This run uses the IHP SG13G2 PDK with a modified .lib file. The gates' delay, capacitance and power values were changed, so the results differ from those of the original IHP SG13G2. The other PDK files (.lef, .gds, wire RC) are unchanged.

$ cat src/rtl/reg8_write_arbiter_pkg.sv
// Shared definitions for the register write arbiter: FSM encoding, default
// sizes and pointer arithmetic reused by round-robin arbiters.
package reg8_write_arbiter_pkg;

  localparam int DEF_NUM_REQ = 4;
  localparam int DEF_DATA_W  = 8;
  localparam int DEF_ID_W    = 2;

  typedef enum logic [1:0] {
    ST_IDLE  = 2'd0,
    ST_WRITE = 2'd1,
    ST_CHECK = 2'd2,
    ST_DONE  = 2'd3
  } arb_state_e;

  function automatic int next_idx(input int idx, input int n);
    return (idx >= n - 32'sd1) ? 32'sd0 : idx + 32'sd1;
  endfunction

endpackage

$ cat src/rtl/reg8_write_arbiter_rr_pick.sv
// Combinational round-robin selector: first set request at or after i_ptr,
// wrapping to the lowest set request below i_ptr.
module rr_pick #(
  parameter int NUM_REQ = 4,
  parameter int ID_W    = 2
) (
  input  logic [NUM_REQ-1:0] i_req,
  input  logic [ID_W-1:0]    i_ptr,
  output logic [ID_W-1:0]    o_idx,
  output logic               o_found
);

  logic [ID_W-1:0] w_hi_idx;
  logic [ID_W-1:0] w_lo_idx;
  logic            w_hi_found;
  logic            w_lo_found;

  // Descending scan so the lowest qualifying index in each half wins.
  always_comb begin
    w_hi_idx   = '0;
    w_lo_idx   = '0;
    w_hi_found = 1'b0;
    w_lo_found = 1'b0;
    for (int j = NUM_REQ - 1; j >= 0; j--) begin
      if (i_req[j]) begin
        if (j >= int'(i_ptr)) begin
          w_hi_found = 1'b1;
          w_hi_idx   = ID_W'(j);
        end else begin
          w_lo_found = 1'b1;
          w_lo_idx   = ID_W'(j);
        end
      end else begin
        w_hi_found = w_hi_found;
      end
    end
    o_found = w_hi_found | w_lo_found;
    if (w_hi_found) begin
      o_idx = w_hi_idx;
    end else begin
      o_idx = w_lo_idx;
    end
  end

endmodule

$ cat src/rtl/reg8_write_arbiter.sv
// Round-robin write arbiter for one shared enabled register: one-cycle write,
// readback check, then a one-cycle ack with error flag to the winner.
module reg8_write_arbiter
  import reg8_write_arbiter_pkg::*;
#(
  parameter int NUM_REQ = DEF_NUM_REQ,
  parameter int DATA_W  = DEF_DATA_W,
  parameter int ID_W    = DEF_ID_W
) (
  input  logic                      clk,
  input  logic                      reset,
  input  logic [NUM_REQ-1:0]        req,
  input  logic [NUM_REQ*DATA_W-1:0] wdata,
  input  logic [DATA_W-1:0]         reg_q,
  output logic                      reg_en,
  output logic [DATA_W-1:0]         reg_d,
  output logic [NUM_REQ-1:0]        ack,
  output logic                      wr_err,
  output logic                      busy,
  output logic [ID_W-1:0]           grant_id
);

  localparam logic [NUM_REQ-1:0] ONE_HOT_0 = NUM_REQ'(1);

  arb_state_e          r_state;
  arb_state_e          w_state_nxt;
  logic [ID_W-1:0]     r_rr_ptr;
  logic [ID_W-1:0]     r_grant;
  logic [DATA_W-1:0]   r_data;
  logic                r_reg_en;
  logic                r_busy;
  logic [NUM_REQ-1:0]  r_ack;
  logic                r_wr_err;
  logic [ID_W-1:0]     w_win;
  logic                w_found;
  logic [DATA_W-1:0]   w_wdata_sel;

  rr_pick #(
    .NUM_REQ (NUM_REQ),
    .ID_W    (ID_W)
  ) u_rr_pick (
    .i_req   (req),
    .i_ptr   (r_rr_ptr),
    .o_idx   (w_win),
    .o_found (w_found)
  );

  // Write-data mux for the current round-robin winner.
  always_comb begin
    w_wdata_sel = '0;
    for (int i = 0; i < NUM_REQ; i++) begin
      if (ID_W'(i) == w_win) begin
        w_wdata_sel = wdata[i*DATA_W +: DATA_W];
      end else begin
        w_wdata_sel = w_wdata_sel;
      end
    end
  end

  // Next-state: arbitration only in IDLE, then one cycle per phase.
  always_comb begin
    w_state_nxt = r_state;
    case (r_state)
      ST_IDLE: begin
        if (w_found) begin
          w_state_nxt = ST_WRITE;
        end else begin
          w_state_nxt = ST_IDLE;
        end
      end
      ST_WRITE: w_state_nxt = ST_CHECK;
      ST_CHECK: w_state_nxt = ST_DONE;
      ST_DONE:  w_state_nxt = ST_IDLE;
      default:  w_state_nxt = ST_IDLE;
    endcase
  end

  // State register.
  always_ff @(posedge clk or negedge reset) begin
    if (!reset) begin
      r_state <= ST_IDLE;
    end else begin
      r_state <= w_state_nxt;
    end
  end

  // Outputs are registered from the next state so nothing from req/wdata/reg_q
  // reaches a port combinationally.
  always_ff @(posedge clk or negedge reset) begin
    if (!reset) begin
      r_rr_ptr <= '0;
      r_grant  <= '0;
      r_data   <= '0;
      r_reg_en <= 1'b0;
      r_busy   <= 1'b0;
      r_ack    <= '0;
      r_wr_err <= 1'b0;
    end else begin
      r_reg_en <= (w_state_nxt == ST_WRITE);
      r_busy   <= (w_state_nxt != ST_IDLE);
      if ((r_state == ST_IDLE) && w_found) begin
        r_grant <= w_win;
        r_data  <= w_wdata_sel;
      end
      // reg_q is valid in CHECK: the register captured r_data at the end of WRITE.
      if (r_state == ST_CHECK) begin
        r_ack    <= ONE_HOT_0 << r_grant;
        r_wr_err <= (reg_q != r_data);
      end else begin
        r_ack    <= '0;
        r_wr_err <= 1'b0;
      end
      if (r_state == ST_DONE) begin
        r_rr_ptr <= ID_W'(next_idx(int'(r_grant), NUM_REQ));
      end
    end
  end

  assign reg_en   = r_reg_en;
  assign reg_d    = r_data;
  assign ack      = r_ack;
  assign wr_err   = r_wr_err;
  assign busy     = r_busy;
  assign grant_id = r_grant;

endmodule

$ cat config.mk
export PLATFORM = ihp-sg13g2
export DESIGN_NAME = reg8_write_arbiter
export DESIGN_NICKNAME = d
export VERILOG_FILES = /design/src/rtl/reg8_write_arbiter_pkg.sv /design/src/rtl/reg8_write_arbiter_rr_pick.sv /design/src/rtl/reg8_write_arbiter.sv
export SDC_FILE = /design/constraint.sdc
export NUM_CORES = 1
export LEC_CHECK = 0
export BUFFER_PORTS_ARGS = -buffer_cell sg13g2_buf_1
export CAP_MARGIN = 20
export CORE_MARGIN = 22
export CORE_UTILIZATION = 44
export DETAILED_ROUTE_END_ITERATION = 10
export LIB_FILES = /design/modified/sg13g2_stdcell_typ_1p20V_25C.lib
export MAX_ROUTING_LAYER = Metal4
export PLACE_DENSITY = 0.85
export SLEW_MARGIN = 20
export SYNTH_ARGS = -nofsm -noshare
export SYNTH_HDL_FRONTEND = slang
export SYNTH_SLANG_ARGS = --single-unit
export TNS_END_PERCENT = 20
$ cat constraint.sdc
create_clock -name clk -period 1.7 [get_ports clk]
set_clock_uncertainty 0.15 [all_clocks]
set_input_delay 0.255 -clock clk [delete_from_list [all_inputs] [get_ports clk]]
set_output_delay 0.255 -clock clk [all_outputs]
set_load 0.02 [all_outputs]
$ cat ihp-sg13g2_excerpts/config.mk
# From ihp-sg13g2/config.mk (excerpt)
# A value set with ?= is a default, which the design's own settings replace.
export DONT_USE_CELLS += \
sg13g2_lgcp_1 \
sg13g2_sighold \
sg13g2_slgcp_1 \
sg13g2_dfrbp_2
export MIN_ROUTING_LAYER    ?= Metal2
export MAX_ROUTING_LAYER    ?= Metal5
$ cat ihp-sg13g2_excerpts/tech.lef
# From ihp-sg13g2/lef/sg13g2_tech.lef (excerpt)
LAYER Metal2
  TYPE ROUTING ;
  DIRECTION VERTICAL ;
  PITCH 0.48 ;
  WIDTH 0.20 ;
END Metal2
LAYER Metal3
  TYPE ROUTING ;
  DIRECTION HORIZONTAL ;
  PITCH 0.42 ;
  WIDTH 0.20 ;
END Metal3
LAYER Metal4
  TYPE ROUTING ;
  DIRECTION VERTICAL ;
  PITCH 0.48 ;
  WIDTH 0.20 ;
END Metal4
LAYER Metal5
  TYPE ROUTING ;
  DIRECTION HORIZONTAL ;
  PITCH 0.42 ;
  WIDTH 0.20 ;
END Metal5
# From ihp-sg13g2/lef/sg13g2_stdcell.lef (excerpt)
SITE CoreSite
  CLASS CORE ;
  SIZE 0.48 BY 3.78 ;
END CoreSite
$ cat ihp-sg13g2_excerpts/setRC.tcl
# From ihp-sg13g2/setRC.tcl (excerpt)
# Resistance in kohm and capacitance in pF, per um of wire. Final timing uses extracted values instead.
set_layer_rc -layer Metal2 -resistance 2.53519E-03 -capacitance 1.69121E-04
set_layer_rc -layer Metal3 -resistance 1.54329E-03 -capacitance 1.82832E-04
set_layer_rc -layer Metal4 -resistance 6.31424E-04 -capacitance 1.66454E-04
set_layer_rc -layer Metal5 -resistance 6.84051E-04 -capacitance 8.57431E-05
set_wire_rc -signal -resistance 2.07259E-03 -capacitance 1.73072E-04
set_wire_rc -clock -resistance 2.48603E-03 -capacitance 1.44812E-04
$ cat ihp-sg13g2_excerpts/modified/cells.lib
/* modified .lib: these are not the original PDK's values */
/* An excerpt, not the whole library; the values are the modified ones that the flow read. It holds,
   for a selection of cell families, the type with the most instances after synthesis of the first
   run. It also covers part of the worst setup path after synthesis of the first run. Some of that
   path's arcs have their delay table, with only the index points near the path's slews and loads.
   Of an arc's conditions, only those that set its delay on the path are kept. Further tables are
   examples, with their first few index points only. Other cells, attributes and tables are omitted.
   */
/* /design/modified/sg13g2_stdcell_typ_1p20V_25C.lib (modified) */
library (sg13g2_stdcell_typ_1p20V_25C) {
  delay_model : table_lookup;
  capacitive_load_unit (1,pf);
  leakage_power_unit : "1pW";
  time_unit : "1ns";
  voltage_unit : "1V";
  input_threshold_pct_fall : 50;
  input_threshold_pct_rise : 50;
  nom_voltage : 1.2;
  output_threshold_pct_fall : 50;
  output_threshold_pct_rise : 50;
  slew_lower_threshold_pct_fall : 20;
  slew_lower_threshold_pct_rise : 20;
  slew_upper_threshold_pct_fall : 80;
  slew_upper_threshold_pct_rise : 80;
  power_lut_template (POWER_7x7ds1) {
    variable_1 : input_transition_time;
    variable_2 : total_output_net_capacitance;
  }
  lu_table_template (TIMING_DELAY_7x7ds1) {
    variable_1 : input_net_transition;
    variable_2 : total_output_net_capacitance;
  }
  power_lut_template (passive_POWER_7x1ds1) {
    variable_1 : input_transition_time;
  }
  cell (sg13g2_a21oi_1) {
    area : 9.072;
    cell_leakage_power : 265.587;
    pin (Y) {
      direction : "output";
      function : "!((A1*A2)+B1)";
      max_capacitance : 0.3;
    }
    pin (A1) {
      direction : "input";
      capacitance : 0.00355643;
    }
    pin (A2) {
      direction : "input";
      capacitance : 0.0035984;
    }
    pin (B1) {
      direction : "input";
      capacitance : 0.00339638;
    }
  }
  cell (sg13g2_a221oi_1) {
    area : 14.5152;
    pin (Y) {
      direction : "output";
      function : "!((A1*A2)+(B1*B2)+C1)";
      max_capacitance : 0.3;
      timing () {
        related_pin : "B2";
        timing_sense : negative_unate;
        timing_type : combinational;
        when : "(A1 * !A2 * B1 * !C1)";
        cell_rise (TIMING_DELAY_7x7ds1) {
          index_1 ("0.0186, 0.0966");
          index_2 ("0.001, 0.0234");
          values ( \
            "0.151344, 0.432729", \
            "0.192136, 0.476002" \
          );
        }
      }
    }
    pin (A1) {
      direction : "input";
      capacitance : 0.00350053;
    }
    pin (A2) {
      direction : "input";
      capacitance : 0.00354291;
    }
    pin (B1) {
      direction : "input";
      capacitance : 0.00345095;
    }
    pin (B2) {
      direction : "input";
      capacitance : 0.0035643;
    }
    pin (C1) {
      direction : "input";
      capacitance : 0.00336996;
    }
  }
  cell (sg13g2_and2_1) {
    area : 9.072;
    cell_leakage_power : 148.619;
    pin (X) {
      direction : "output";
      function : "(A*B)";
      max_capacitance : 0.3;
      timing () {
        related_pin : "A";
        timing_sense : positive_unate;
        timing_type : combinational;
        cell_rise (TIMING_DELAY_7x7ds1) {
          index_1 ("0.0186, 0.0966");
          index_2 ("0.001, 0.0234, 0.039");
          values ( \
            "0.0749162, 0.152643, 0.202027", \
            "0.111291, 0.190117, 0.239415" \
          );
        }
      }
    }
    pin (A) {
      direction : "input";
      capacitance : 0.00241543;
    }
    pin (B) {
      direction : "input";
      capacitance : 0.00240931;
    }
  }
  cell (sg13g2_buf_2) {
    area : 9.072;
    cell_leakage_power : 404.845;
    pin (X) {
      direction : "output";
      function : "A";
      max_capacitance : 0.6;
      timing () {
        related_pin : "A";
        timing_sense : positive_unate;
        timing_type : combinational;
        cell_rise (TIMING_DELAY_7x7ds1) {
          index_1 ("0.0186, 0.0966, 0.174");
          index_2 ("0.001, 0.0468");
          values ( \
            "0.0599931, 0.135036", \
            "0.100054, 0.176254", \
            "0.125974, 0.203759" \
          );
        }
      }
    }
    pin (A) {
      direction : "input";
      capacitance : 0.00285499;
    }
  }
  cell (sg13g2_dfrbpq_1) {
    area : 48.9888;
    cell_leakage_power : 980.191;
    pin (Q) {
      direction : "output";
      function : "IQ";
      max_capacitance : 0.3;
      timing () {
        related_pin : "CLK";
        timing_sense : non_unate;
        timing_type : rising_edge;
        cell_rise (TIMING_DELAY_7x7ds1) {
          index_1 ("0.0186, 0.0966");
          index_2 ("0.001, 0.0234");
          values ( \
            "0.231342, 0.327903", \
            "0.286947, 0.384359" \
          );
        }
      }
    }
    pin (CLK) {
      direction : "input";
      capacitance : 0.00321283;
      internal_power () {
        rise_power (passive_POWER_7x1ds1) {
          index_1 ("0.0186, 0.0966, 0.174");
          values ( \
            "0.00961072, 0.00927463, 0.0092976" \
          );
        }
      }
    }
    pin (D) {
      direction : "input";
      capacitance : 0.00164676;
    }
    pin (RESET_B) {
      direction : "input";
      capacitance : 0.00590053;
    }
    ff (IQ,IQN) {
      clear : "RESET_B'";
      clocked_on : "CLK";
      next_state : "D";
    }
  }
  cell (sg13g2_inv_1) {
    area : 5.4432;
    cell_leakage_power : 98.915;
    pin (Y) {
      direction : "output";
      function : "!(A)";
      max_capacitance : 0.3;
      timing () {
        related_pin : "A";
        timing_sense : negative_unate;
        timing_type : combinational;
        cell_rise (TIMING_DELAY_7x7ds1) {
          index_1 ("0.0186, 0.0966");
          index_2 ("0.001, 0.0234, 0.039");
          values ( \
            "0.0316696, 0.130741, 0.197331", \
            "0.0613434, 0.196164, 0.265407" \
          );
        }
      }
    }
    pin (A) {
      direction : "input";
      capacitance : 0.00275275;
    }
  }
  cell (sg13g2_nand2_1) {
    area : 7.2576;
    pin (Y) {
      direction : "output";
      function : "!(A*B)";
      max_capacitance : 0.3;
      timing () {
        related_pin : "A";
        timing_sense : negative_unate;
        timing_type : combinational;
        cell_fall (TIMING_DELAY_7x7ds1) {
          index_1 ("0.0966, 0.174");
          index_2 ("0.001, 0.0234, 0.039");
          values ( \
            "0.0635174, 0.198719, 0.276212", \
            "0.0789272, 0.241438, 0.324228" \
          );
        }
      }
    }
    pin (A) {
      direction : "input";
      capacitance : 0.00279935;
    }
    pin (B) {
      direction : "input";
      capacitance : 0.00288878;
    }
  }
  cell (sg13g2_nand3b_1) {
    area : 12.7008;
    cell_leakage_power : 301.334;
    pin (Y) {
      direction : "output";
      function : "!(!A_N*B*C)";
      max_capacitance : 0.3;
      internal_power () {
        related_pin : "C";
        rise_power (POWER_7x7ds1) {
          index_1 ("0.0186, 0.0966");
          index_2 ("0.001, 0.0234, 0.039");
          values ( \
            "0.00348256, 0.0035068, 0.00345605", \
            "0.00319144, 0.00335892, 0.00333458" \
          );
        }
      }
    }
    pin (A_N) {
      direction : "input";
      capacitance : 0.00215588;
    }
    pin (B) {
      direction : "input";
      capacitance : 0.0028839;
    }
    pin (C) {
      direction : "input";
      capacitance : 0.00290014;
    }
  }
  cell (sg13g2_nor3_1) {
    area : 9.072;
    cell_leakage_power : 163.545;
    pin (Y) {
      direction : "output";
      function : "!(A+B+C)";
      max_capacitance : 0.3;
      timing () {
        related_pin : "A";
        timing_sense : negative_unate;
        timing_type : combinational;
        cell_rise (TIMING_DELAY_7x7ds1) {
          index_1 ("0.0186, 0.0966");
          index_2 ("0.001, 0.0234, 0.039");
          values ( \
            "0.0621809, 0.223238, 0.333835", \
            "0.0828954, 0.245417, 0.356361" \
          );
        }
      }
    }
    pin (A) {
      direction : "input";
      capacitance : 0.00340241;
    }
    pin (B) {
      direction : "input";
      capacitance : 0.00341515;
    }
    pin (C) {
      direction : "input";
      capacitance : 0.0032756;
    }
  }
  cell (sg13g2_o21ai_1) {
    area : 9.072;
    cell_leakage_power : 203.89;
    pin (Y) {
      direction : "output";
      function : "!((A1+A2)*B1)";
      max_capacitance : 0.3;
      timing () {
        related_pin : "A2";
        timing_sense : negative_unate;
        timing_type : combinational;
        cell_fall (TIMING_DELAY_7x7ds1) {
          index_1 ("0.0186, 0.0966, 0.174");
          index_2 ("0.001, 0.0234");
          values ( \
            "0.0483666, 0.164418", \
            "0.0769557, 0.207551", \
            "0.0925837, 0.243112" \
          );
        }
      }
      internal_power () {
        related_pin : "B1";
        rise_power (POWER_7x7ds1) {
          index_1 ("0.0186, 0.0966");
          index_2 ("0.001, 0.0234, 0.039");
          values ( \
            "0.0025029, 0.00326191, 0.00325064", \
            "0.00227624, 0.00291308, 0.00297067" \
          );
        }
      }
    }
    pin (A1) {
      direction : "input";
      capacitance : 0.00387728;
    }
    pin (A2) {
      direction : "input";
      capacitance : 0.00384169;
    }
    pin (B1) {
      direction : "input";
      capacitance : 0.00369107;
    }
  }
  cell (sg13g2_or3_1) {
    area : 12.7008;
    cell_leakage_power : 192.638;
    pin (X) {
      direction : "output";
      function : "(A+B+C)";
      max_capacitance : 0.3;
      timing () {
        related_pin : "B";
        timing_sense : positive_unate;
        timing_type : combinational;
        cell_rise (TIMING_DELAY_7x7ds1) {
          index_1 ("0.0966, 0.174");
          index_2 ("0.001, 0.0234, 0.039");
          values ( \
            "0.111938, 0.186681, 0.23501", \
            "0.140444, 0.216608, 0.26489" \
          );
        }
      }
    }
    pin (A) {
      direction : "input";
      capacitance : 0.00295742;
    }
    pin (B) {
      direction : "input";
      capacitance : 0.0028815;
    }
    pin (C) {
      direction : "input";
      capacitance : 0.00273951;
    }
  }
  cell (sg13g2_xor2_1) {
    area : 14.5152;
    cell_leakage_power : 412.142;
    pin (X) {
      direction : "output";
      function : "(A^B)";
      max_capacitance : 0.3;
      timing () {
        related_pin : "A";
        timing_sense : non_unate;
        timing_type : combinational;
        cell_rise (TIMING_DELAY_7x7ds1) {
          index_1 ("0.0186, 0.0966");
          index_2 ("0.001, 0.0234, 0.039");
          values ( \
            "0.0822167, 0.266934, 0.393446", \
            "0.122275, 0.313274, 0.440198" \
          );
        }
      }
    }
    pin (A) {
      direction : "input";
      capacitance : 0.00563036;
    }
    pin (B) {
      direction : "input";
      capacitance : 0.0050329;
    }
  }
}
# results with the modified .lib
# Yosys cells after proc, flatten, opt, wreduce, memory -nomap -nowiden
# Index checks and enable logic that the tools add are counted.
word_totals:
  reg_bits: 21
  inputBits: 46
  output_inout_bits: 17
  elab_cells: 63
op_classes:
  add_sub_neg: 1
  magnitude_cmp: 4
  n_eq_ne: 8
  n_shift: 1
  muxes: 36
  bitwise_logic: 1
  n_reduce_logical: 4
op_table:
  columns: ["op", "n"]
  rows:
  - ["$mux W8", 4]
  - ["$mux W2", 15]
  - ["$mux W1", 15]
  - ["$ne A8 B8 Y1", 1]
  - ["$pmux W2 S4", 1]
  - ["$eq A2 B1 Y1 const B", 2]
  - ["$eq A2 B2 Y1 const A", 2]
  - ["$eq A2 B2 Y1 const B", 2]
  - ["$ge A1 B2 Y1 const A", 2]
  - ["$logic_not A2 Y1", 2]
  - ["$mux W4", 1]
  - ["$shl A1 B2 Y4 const A", 1]
  - ["$add A2 B1 Y2 const B", 1]
  - ["$eq A1 B2 Y1 const A", 1]
  - ["$ge A2 B2 Y1 const A", 1]
  - ["$ge A2 B2 Y1 const B", 1]
  - ["$reduce_bool A2 Y1", 1]
  - ["$logic_and A1 B1 Y1", 1]
  - ["$or A1 B1 Y1", 1]

# Logic depth before layout (Yosys ltp)
# Gate-level depths: netlist of the first run.
depth:
  depth_word: 13
  ltp_mapped: 8
  mapped_depth_nobuf: 6

# Cells and area by module
# Synthesis of the first run repeated with hierarchy kept, for this count alone.
hier_totals:
  hier_cells: 85
  area_unflattened_um2: 2046.6
modules_own_cells:
  columns: ["mod", "n_inst", "cells_each", "area_per_inst_um2", "seq_area_each_um2"]
  rows:
  - ["reg8_write_arbiter", 1, 73, 1921.4, 1028.8]
  - ["rr_pick", 1, 12, 125.2, 0.0]

# Worst setup path after synthesis of the first run
# OpenSTA, ideal clock, no wires.
synth_path:
  kind: "reg-to-reg"
  startpoint: "register r_rr_ptr[1]"
  endpoint: "register r_data[0], in the netlist reg_d[0]"
  setup_time_ns: 0.174
  arrival_time_ns: 1.279
  required_ns: 1.376
  setup_slack_ns: 0.097
  path_stages_with_launch: 8
  path_buffers: 2
  synth_period_minus_slack_ns: 1.603
  cell_sequence: "dfrbpq_1 > nand2_1 > a221oi_1 > buf_2 > buf_2 > o21ai_1 > a221oi_1 > or3_1"
synth_via:
  elab_chain_cells: 13
  word_cells_on_any_way: 38
  classes_between: "order compare (3); eq/ne (3); mux (29); bitwise (1); reduce/logical (2)"
synth_rtl:
  columns: ["element", "line", "rtl"]
  rows:
  - ["start: declaration", "reg8_write_arbiter.sv:27", "logic [ID_W-1:0] r_rr_ptr;"]
  - ["start signal: assignment", "reg8_write_arbiter.sv:114", "r_rr_ptr <= ID_W'(next_idx(int'(r_grant), NUM_REQ));"]
  - ["$ge A2 B2 Y1", "reg8_write_arbiter_rr_pick.sv:26", "if (j >= int'(i_ptr)) begin"]
  - ["$mux W2 / $mux W1 (equally long branches)", "reg8_write_arbiter_rr_pick.sv:26", null]
  - ["$mux W2 / $mux W1 (equally long branches)", "reg8_write_arbiter_rr_pick.sv:25", "if (i_req[j]) begin"]
  - ["$mux W2 / $mux W1 (equally long branches)", "reg8_write_arbiter_rr_pick.sv:26", null]
  - ["$mux W2 / $mux W1 (equally long branches)", "reg8_write_arbiter_rr_pick.sv:25", null]
  - ["$mux W2 / $mux W1 (equally long branches)", "reg8_write_arbiter_rr_pick.sv:26", null]
  - ["$mux W2 / $mux W1 (equally long branches)", "reg8_write_arbiter_rr_pick.sv:25", null]
  - ["$mux W2", "reg8_write_arbiter_rr_pick.sv:38", "if (w_hi_found) begin"]
  - ["$logic_not A2 Y1", "reg8_write_arbiter.sv:52", "if (ID_W'(i) == w_win) begin"]
  - ["$mux W8 (4 in a row)", "reg8_write_arbiter.sv:52", null]
  - ["end signal: assignment", "reg8_write_arbiter.sv:103", "r_data <= w_wdata_sel;"]
  - ["end: declaration", "reg8_write_arbiter.sv:29", "logic [DATA_W-1:0] r_data;"]
# Parallel ways exist; a longest one is shown, timed or not.
# A chain may end at the register's enable or synchronous reset.

# Worst setup path after layout of the first run
layout_path:
  startpoint: "register r_rr_ptr[0]"
  endpoint: "register r_data[4], in the netlist reg_d[4]"
# The elaborated chain is that of the path after synthesis.

# The excerpt's cells in the synthesized netlist of the first run
synth_cell_usage:
  columns: ["lib_cell", "n", "area_um2"]
  rows:
  - ["dfrbpq_1", 21, 1028.8]
  - ["o21ai_1", 21, 190.5]
  - ["nand3b_1", 17, 215.9]
  - ["a21oi_1", 12, 108.9]
  - ["xor2_1", 10, 145.2]
  - ["a221oi_1", 9, 130.6]
  - ["or3_1", 8, 101.6]
  - ["and2_1", 8, 72.6]
  - ["inv_1", 7, 38.1]
  - ["buf_2", 6, 54.4]
  - ["nor3_1", 5, 45.4]
  - ["nand2_1", 3, 21.8]
  - ["other types (12)", 24, 244.9]
  - ["all cells", 151, 2398.6]

# Slew, load and delay along the worst setup path after synthesis of the first run
# OpenSTA, ideal clock, no wires.
synth_launch:
  kind: "reg-to-reg"
  launch_clock_arrival_ns: 0.0000
synth_path_arcs:
  columns: ["lib_cell", "pins", "edge_in_out", "input_transition_ns", "load_pF", "cell_delay_ns"]
  rows:
  - ["dfrbpq_1", "CLK->Q", "rise->rise", 0.0000, 0.0196, 0.2982]
  - ["nand2_1", "A->Y", "rise->fall", 0.1311, 0.0035, 0.0868]
  - ["a221oi_1", "B2->Y", "fall->rise", 0.0630, 0.0029, 0.1986]
  - ["buf_2", "A->X", "rise->rise", 0.1521, 0.0149, 0.1421]
  - ["buf_2", "A->X", "rise->rise", 0.0502, 0.0312, 0.1260]
  - ["o21ai_1", "A2->Y", "rise->fall", 0.0796, 0.0035, 0.0849]
  - ["a221oi_1", "B2->Y", "fall->rise", 0.0792, 0.0029, 0.2074]
  - ["or3_1", "B->X", "rise->rise", 0.1534, 0.0016, 0.1350]
synth_path_end:
  arrival_time_ns: 1.2788
  required_ns: 1.3759
  setup_slack_ns: 0.0971

# results with the modified .lib
==> results by group, run 1 <==
Global routing
  – Total gr overflow: 0
  – All-Layer GR Usage: 8.33%
  – GRT Metal3 Usage: 8.96%
  – Antenna violations before repair: 0
  – First-pass GRT wire length: 9270 µm
  – Metal4 Usage GRT: 0%
  – Largest net degree at the start of global routing: 9
  – Metal2 Use GR: 15.8%
  – Most used routing layer: Metal2
  – Number of global-route vias before repair: 1,515

Routing
  – Metal4 wire len: 74 µm
  – Metal2 Wirelength: 3120 µm
  – Via/cell ratio: 5.53
  – Metal3 Wirelength: 2460 µm
  – Via count: 1,366
  – DRT Wirelength: 5660 µm
  – DRC Markers: 0
  – Initial DRC count: 51
  – WL/cell: 22.9 µm
  – TritonRoute pass-1 iters: 6
  – Final ANT Viol Nets: 0

Synthesis
  – Top FF cell, synth: dfrbpq_1
  – Ys Warns: 1
  – Synth Register Bits: 21
  – Synth top area share: 42.9%
  – Synth Area per Inst: 15.9 µm²
  – Count of cell types in the netlist: 24
  – Top post-synthesis cells by area: dfrbpq_1 43%, nand3b_1 9.0%, o21ai_1 7.9%
  – Seq/Total Area, Yosys: 42.9%
  – Post-Synthesis Cells: 151
  – Synth Cell Area: 0.00240 mm²
  – Syn Nets: 197
  – Commonest cells post-synth: 21 x dfrbpq_1, 21 x o21ai_1, 17 x nand3b_1, 12 x a21oi_1, 10 x xor2_1
  – Area leader, netlist: dfrbpq_1

Worst setup path
  – Crit Path Max Fanout: 8
  – Slowest stage delay, CP: 300 ps
  – Sequence of cells on the critical path: inv_2 > a221oi_1 > buf_2 > buf_2 > o21ai_1 > a221oi_1 > or3_1
  – Largest delay contributor family on the critical path: compound AO/OA/AOI/OAI gates
  – CP Capture Type: register
  – Crit-path slowest cell: dfrbpq_2
  – Startpoint types: register
  – RR Endpoint: reg_d[4]
  – R2r startpoint: r_rr_ptr[0]
  – WS Path Type: reg2reg
  – Worst r2r path cells: 7
  – Reg2reg setup slack: -20 ps
  – CP Data Required Time: 1580 ps
  – CP bufs+invs: 3
  – Crit path DAT: 1600 ps

Clock tree
  – TritonCTS Sinks: 21
  – Post-CTS Hold Fix Bufs: 0
  – Root Buffer: buf_4
  – Max clock buf depth: 2
  – H-Tree Depth: 2
  – Cts bufs inserted: 5
  – Clock transition at the registers of the reported paths: 50 ps
  – Worst skew pair latency: 200 ps
  – CTS tree: built

Die
  – Initial Utilization: 45.5%
  – DIE WIDTH: 118 µm
  – Ports: 63
  – Die area: 0.0139 mm²
  – Cell row count: 19
  – Die Y-Extent: 118 µm
  – Tap cells: 0
  – Core area: 0.00527 mm²

Timing
  – Final number of setup-violating endpoints: 2
  – Worst-Margin Slew: 248 ps
  – Max-fanout violation count: 0
  – Slew HR: 90.1%
  – Final worst slack: -16.2 ps
  – Final Max Slew Viols: 0
  – Final Cycle Share: 101%
  – Unrepaired setup endpoints after global routing: true
  – Final Hold Vio Count: 0
  – F_max: 583 MHz
  – Final Critical Period: 1720 ps

Hold path
  – Hold path cells: 4
  – Worst hold path class: in2reg
  – HP Start: wdata[25]
  – WHS Endpoint: reg_d[1]

Power
  – Sw Pwr: 0.759 mW
  – Internal: 1.48 mW
  – Comb pwr share: 46.3%
  – Power Total: 2.24 mW
  – Switching power share of the total: 33.9%
  – Static leakage: 252 nW
  – Power per cell area: 706 mW/mm²
  – Clock share of power: 11.6%
  – Sequential share of power: 42.1%
  – Peak supply drop: 0.00609 V

Cells and area
  – ANT cells: 0
  – Fin nets: 292
  – Synth-to-Final Area Change: 32.5%
  – Fillers: 307
  – Area occupied by registers: 0.00103 mm²
  – Share of layout cells above drive strength 1: 10.5%
  – Footprint of the multi-input gates: 0.00122 mm²

Place
  – DPL Wire Length: 4930 µm
  – RePlAce Congestion: 0.700
  – Pre-CTS WS: -136 ps
  – PortBufs: 62

Job
  – Max-cap violations: 0

Run status
  – Status: finished with violations
  – Failing checks: setup timing
worst min-delay path, stage by stage:
cell and delay [ps]:
buf_1 60, nand3b_1 50, a21oi_1 80, or3_1 140
registers in the layout, indices dropped and copies added, names as in the netlist:
signal,count
reg_d,8
reg_en,1
ack,4
busy,1
grant_id,2
r_state,2
r_rr_ptr,2
wr_err,1
worst max-delay path by stage:
stage               endpoint  slack (ps)        start  cells after the start
floorplan           reg_d[0]         100  r_rr_ptr[1]                      7
global placement    reg_d[3]         -20       req[0]                      9
detailed placement  reg_d[4]        -140  r_rr_ptr[1]                      7
CTS                 reg_d[4]         -30  r_rr_ptr[0]                      7
global route        reg_d[4]        -150  r_rr_ptr[1]                      7
finish              reg_d[4]         -20  r_rr_ptr[0]                      7
cells in the final DEF (no fill, tap or decap):
cell      synthesis  routed
buf_4             1       5
nor4_1            3       3
inv_1             7       6
a21o_1            1       1
nand2b_1          3       3
buf_2             6      12
nor3_1            5       5
dfrbpq_1         21      19
nor2b_2           1       1
buf_8             1       3
or3_1             8       8
and2_1            8       8
nor2_1            4       4
a221oi_1          9       9
nand4_1           1       1
nor2b_1           3       3
buf_1             3      87
o21ai_1          21      21
a21oi_2           1       1
nand3b_1         17      17
or2_1             2       2
nand2_1           3       2
dfrbpq_2          0       2
xor2_1           10      10
nand2_2           0       1
a21oi_1          12      12
inv_2             0       1
kinds of logic after synthesis:
logic type	count (synthesis)	share of synthesized area [%]
buffers and inverters	18	6.35
AND/OR/NAND/NOR	58	25.6
XOR/XNOR	10	6.05
flip-flops	21	42.9
AO/OA/AOI/OAI	44	19.1
power groups by stage:
stage | Clock, mW | Combinational (mW) | Sequential (mW)
after floorplan | 0 | 0.593 | 1.04
after global placement | 0 | 0.992 | 0.945
after CTS | 0.265 | 1.04 | 0.948
after global routing | 0.288 | 1.15 | 0.963
after detailed placement | 0 | 1.02 | 0.953
final | 0.260 | 1.04 | 0.944
area by class of cell:
class	instances	share of cell area, %
multi-input combinational	112	38.4
sequential	21	32.5
timing repair buffer	99	24.7
clock buffer	8	3.14
inverter	7	1.26
metal layers:
| layer | vias to the layer above | part of all wire [%] |
|---|---|---|
| Metal1 | 757 | - |
| Metal2 | 591 | 55 |
| Metal3 | 18 | 43 |
| Metal4 | 0 | 1.3 |
| Metal5 | - | 0 |
per-stage QoR:
step	utilization (%)	TNS, ps	hold slack (ps)	cell area (µm²)	cells
6_report	60.2	-21.3	280	3180	247
5_1_grt	60.2	-810	271	3180	247
4_1_cts	60.0	-85.7	276	3160	246
3_5_place_dp	57.4	-689	314	3030	235
3_3_place_gp	57.4	-44.3	290	3030	235
2_1_floorplan	-	0	249	2400	151
timing repair:
item                                    4_1_cts  5_1_grt
setup buffers                                 3        1
pin swaps                                     6        3
endpoints found under the setup margin        8        8
gates resized for setup                       5        4
Power figures use the tool's default switching activity.
==> run 2, diff against run 1 <==
==> constraint.sdc (replaced) <==
create_clock -name clk -period 1.5 [get_ports clk]
set_clock_uncertainty 0.15 [all_clocks]
set_input_delay 0.225 -clock clk [delete_from_list [all_inputs] [get_ports clk]]
set_output_delay 0.225 -clock clk [all_outputs]
set_load 0.02 [all_outputs]
# results with the modified .lib
==> results by group, run 2 (synthesized netlist as in run 1, its figures left out) <==
Die
  – DIE WIDTH: 118 µm (unchanged)
  – Initial Utilization: 45.5% (unchanged)
  – Tap cells: 0 (unchanged)
  – Ports: 63 (unchanged)
  – Core area: 0.00527 mm² (unchanged)
  – Die Y-Extent: 118 µm (unchanged)
  – Cell row count: 19 (unchanged)
  – Die area: 0.0139 mm² (unchanged)

Worst setup path
  – Crit path capture: reg_d[1] (was reg_d[4])
  – RR Endpoint: reg_d[1] (was reg_d[4])
  – R2r startpoint: r_rr_ptr[1] (was r_rr_ptr[0])
  – CP Data Required Time: 1390 ps (was 1580 ps)
  – Crit Path Max Fanout: 8 (unchanged)
  – CP Capture Type: register (unchanged)
  – Worst r2r path cells: 7 (unchanged)
  – Crit path DAT: 1550 ps (was 1600 ps)
  – WS Path Type: reg2reg (unchanged)
  – Startpoint types: register (unchanged)
  – Reg2reg setup slack: -170 ps (was -20 ps)
  – Worst setup path start: r_rr_ptr[1] (was r_rr_ptr[0])

Timing
  – Final worst slack: -168 ps (was -16.2 ps)
  – Final Cycle Share: 111% (was 101%)
  – Setup TNS: -1200 ps (was -21.3 ps)
  – F_max: 600 MHz (was 583 MHz)
  – Final Max Slew Viols: 0 (unchanged)
  – Unrepaired setup endpoints after global routing: true (unchanged)
  – Slew HR: 91.8% (was 90.1%)
  – Final number of setup-violating endpoints: 8 (was 2)
  – Max-fanout violation count: 0 (unchanged)
  – Worst-Margin Slew: 206 ps (was 248 ps)
  – Final Critical Period: 1670 ps (was 1720 ps)
  – Final Hold Vio Count: 0 (unchanged)

Cells and area
  – Most frequent cells in the layout: 83 x buf_1, 21 x o21ai_1, 19 x dfrbpq_1 (was 87 x buf_1, 21 x o21ai_1, 19 x dfrbpq_1)
  – Fin nets: 294 (was 292)
  – Finished Layout Cells: 249 (was 247)
  – Largest register FFs: 8 (unchanged)
  – Synth-to-Final Area Change: 34.6% (was 32.5%)
  – Share of layout cells above drive strength 1: 12.9% (was 10.5%)
  – ANT cells: 0 (unchanged)
  – Commonest non-fill, non-tap cell in the layout: buf_1 (unchanged)

Global routing
  – Largest net degree at the start of global routing: 9 (unchanged)
  – Number of global-route vias before repair: 1,484 (was 1,515)
  – Most used routing layer: Metal2 (unchanged)
  – First-pass GRT wire length: 9080 µm (was 9270 µm)
  – All-Layer GR Usage: 8.25% (was 8.33%)
  – Antenna violations before repair: 0 (unchanged)
  – Metal4 Usage GRT: 0% (unchanged)
  – GRT Metal3 Usage: 9.21% (was 8.96%)
  – Metal2 Use GR: 15.2% (was 15.8%)
  – Total gr overflow: 0 (unchanged)

Place
  – PortBufs: 62 (unchanged)
  – RePlAce Congestion: 0.727 (was 0.700)
  – Placed Cells: 240 (was 235)
  – DPL Wire Length: 4950 µm (was 4930 µm)

Power
  – Power per cell area: 798 mW/mm² (was 706 mW/mm²)
  – Static leakage: 249 nW (was 252 nW)
  – Peak supply drop: 0.00373 V (was 0.00609 V)

Job
  – Max-cap violations: 0 (unchanged)

Routing
  – Via/cell ratio: 5.37 (was 5.53)
  – TritonRoute pass-1 iters: 4 (was 6)
  – WL/cell: 23.2 µm (was 22.9 µm)
  – DRC Markers: 0 (unchanged)
  – Final ANT Viol Nets: 0 (unchanged)
  – Via count: 1,336 (was 1,366)
  – Initial DRC count: 24 (was 51)
  – DRT Wirelength: 5770 µm (was 5660 µm)

Run status
  – Failing checks: setup timing (unchanged)
  – Status: finished with violations (unchanged)

Clock tree
  – H-Tree Depth: 2 (unchanged)
  – Cts bufs inserted: 5 (unchanged)
  – Max clock buf depth: 2 (unchanged)
  – Post-CTS Hold Fix Bufs: 0 (unchanged)
  – Clock transition at the registers of the reported paths: 50 ps (about the same)
  – Root Buffer: buf_4 (unchanged)
  – TritonCTS Sinks: 21 (unchanged)
  – CTS tree: built (unchanged)
  – Worst skew pair latency: 210 ps (was 200 ps)

Hold path
  – Hold path cells: 4 (unchanged)
  – Worst hold path class: in2reg (unchanged)
[run 2: layout make-up]
cell class | instances | area (µm²)
Fill cell | 303 | 2050
Multi-Input combinational cell | 112 | 1220
Sequential cell | 21 | 1030
Timing Repair Buffer | 101 | 835
Clock buffer | 8 | 99.8
Inverter | 7 | 39.9
[run 2: worst min path at each step]
stage / from / end / slack, ps
2_1_floorplan: reset / ack[0] / 220
3_3_place_gp: grant_id[0] / ack[2] / 320
3_5_place_dp: grant_id[0] / ack[2] / 320
4_1_cts: wdata[28] / reg_d[4] / 240
5_1_grt: wdata[24] / reg_d[0] / 260
6_report: wdata[24] / reg_d[0] / 240
[run 2: report_power, final]
group	switching [mW]	internal, mW
registers	0.111	0.960
clock network	0.134	0.166
logic	0.621	0.583
total	0.866	1.71
[run 2: stage by stage]
stage	instance area (µm²)	hold slack [ps]	setup slack (ps)	total power, mW	utilization [%]
3_3_place_gp	3110	315	-148	2.25	59.0
6_report	3230	244	-168	2.57	61.2
3_5_place_dp	3110	322	-207	2.29	59.0
2_1_floorplan	2420	219	-46.7	1.86	-
5_1_grt	3230	264	-280	2.75	61.2
4_1_cts	3220	242	-152	2.60	61.1
[run 2: layer usage]
metal	wire, µm	vias to the layer above
Metal3	2640	10
Metal5	0	-
Metal2	3110	570
Metal4	14	0
Metal1	-	756
[run 2: what timing repair did]
| item | 4_1_cts | 5_1_grt |
|---|---|---|
| cloned | 0 | 0 |
| gates resized for setup | 2 | 2 |
| pin swaps | 9 | 2 |
| setup buffers | 1 | 0 |
| endpoints found under the setup margin | 8 | 9 |
[run 2: worst max-delay path, stage by stage (launching register included)]
cell and delay, ps:
dfrbpq_2 300, buf_1 140, inv_1 130, o21ai_1 90, buf_2 170, nand3b_1 130
a221oi_1 250, or3_1 150
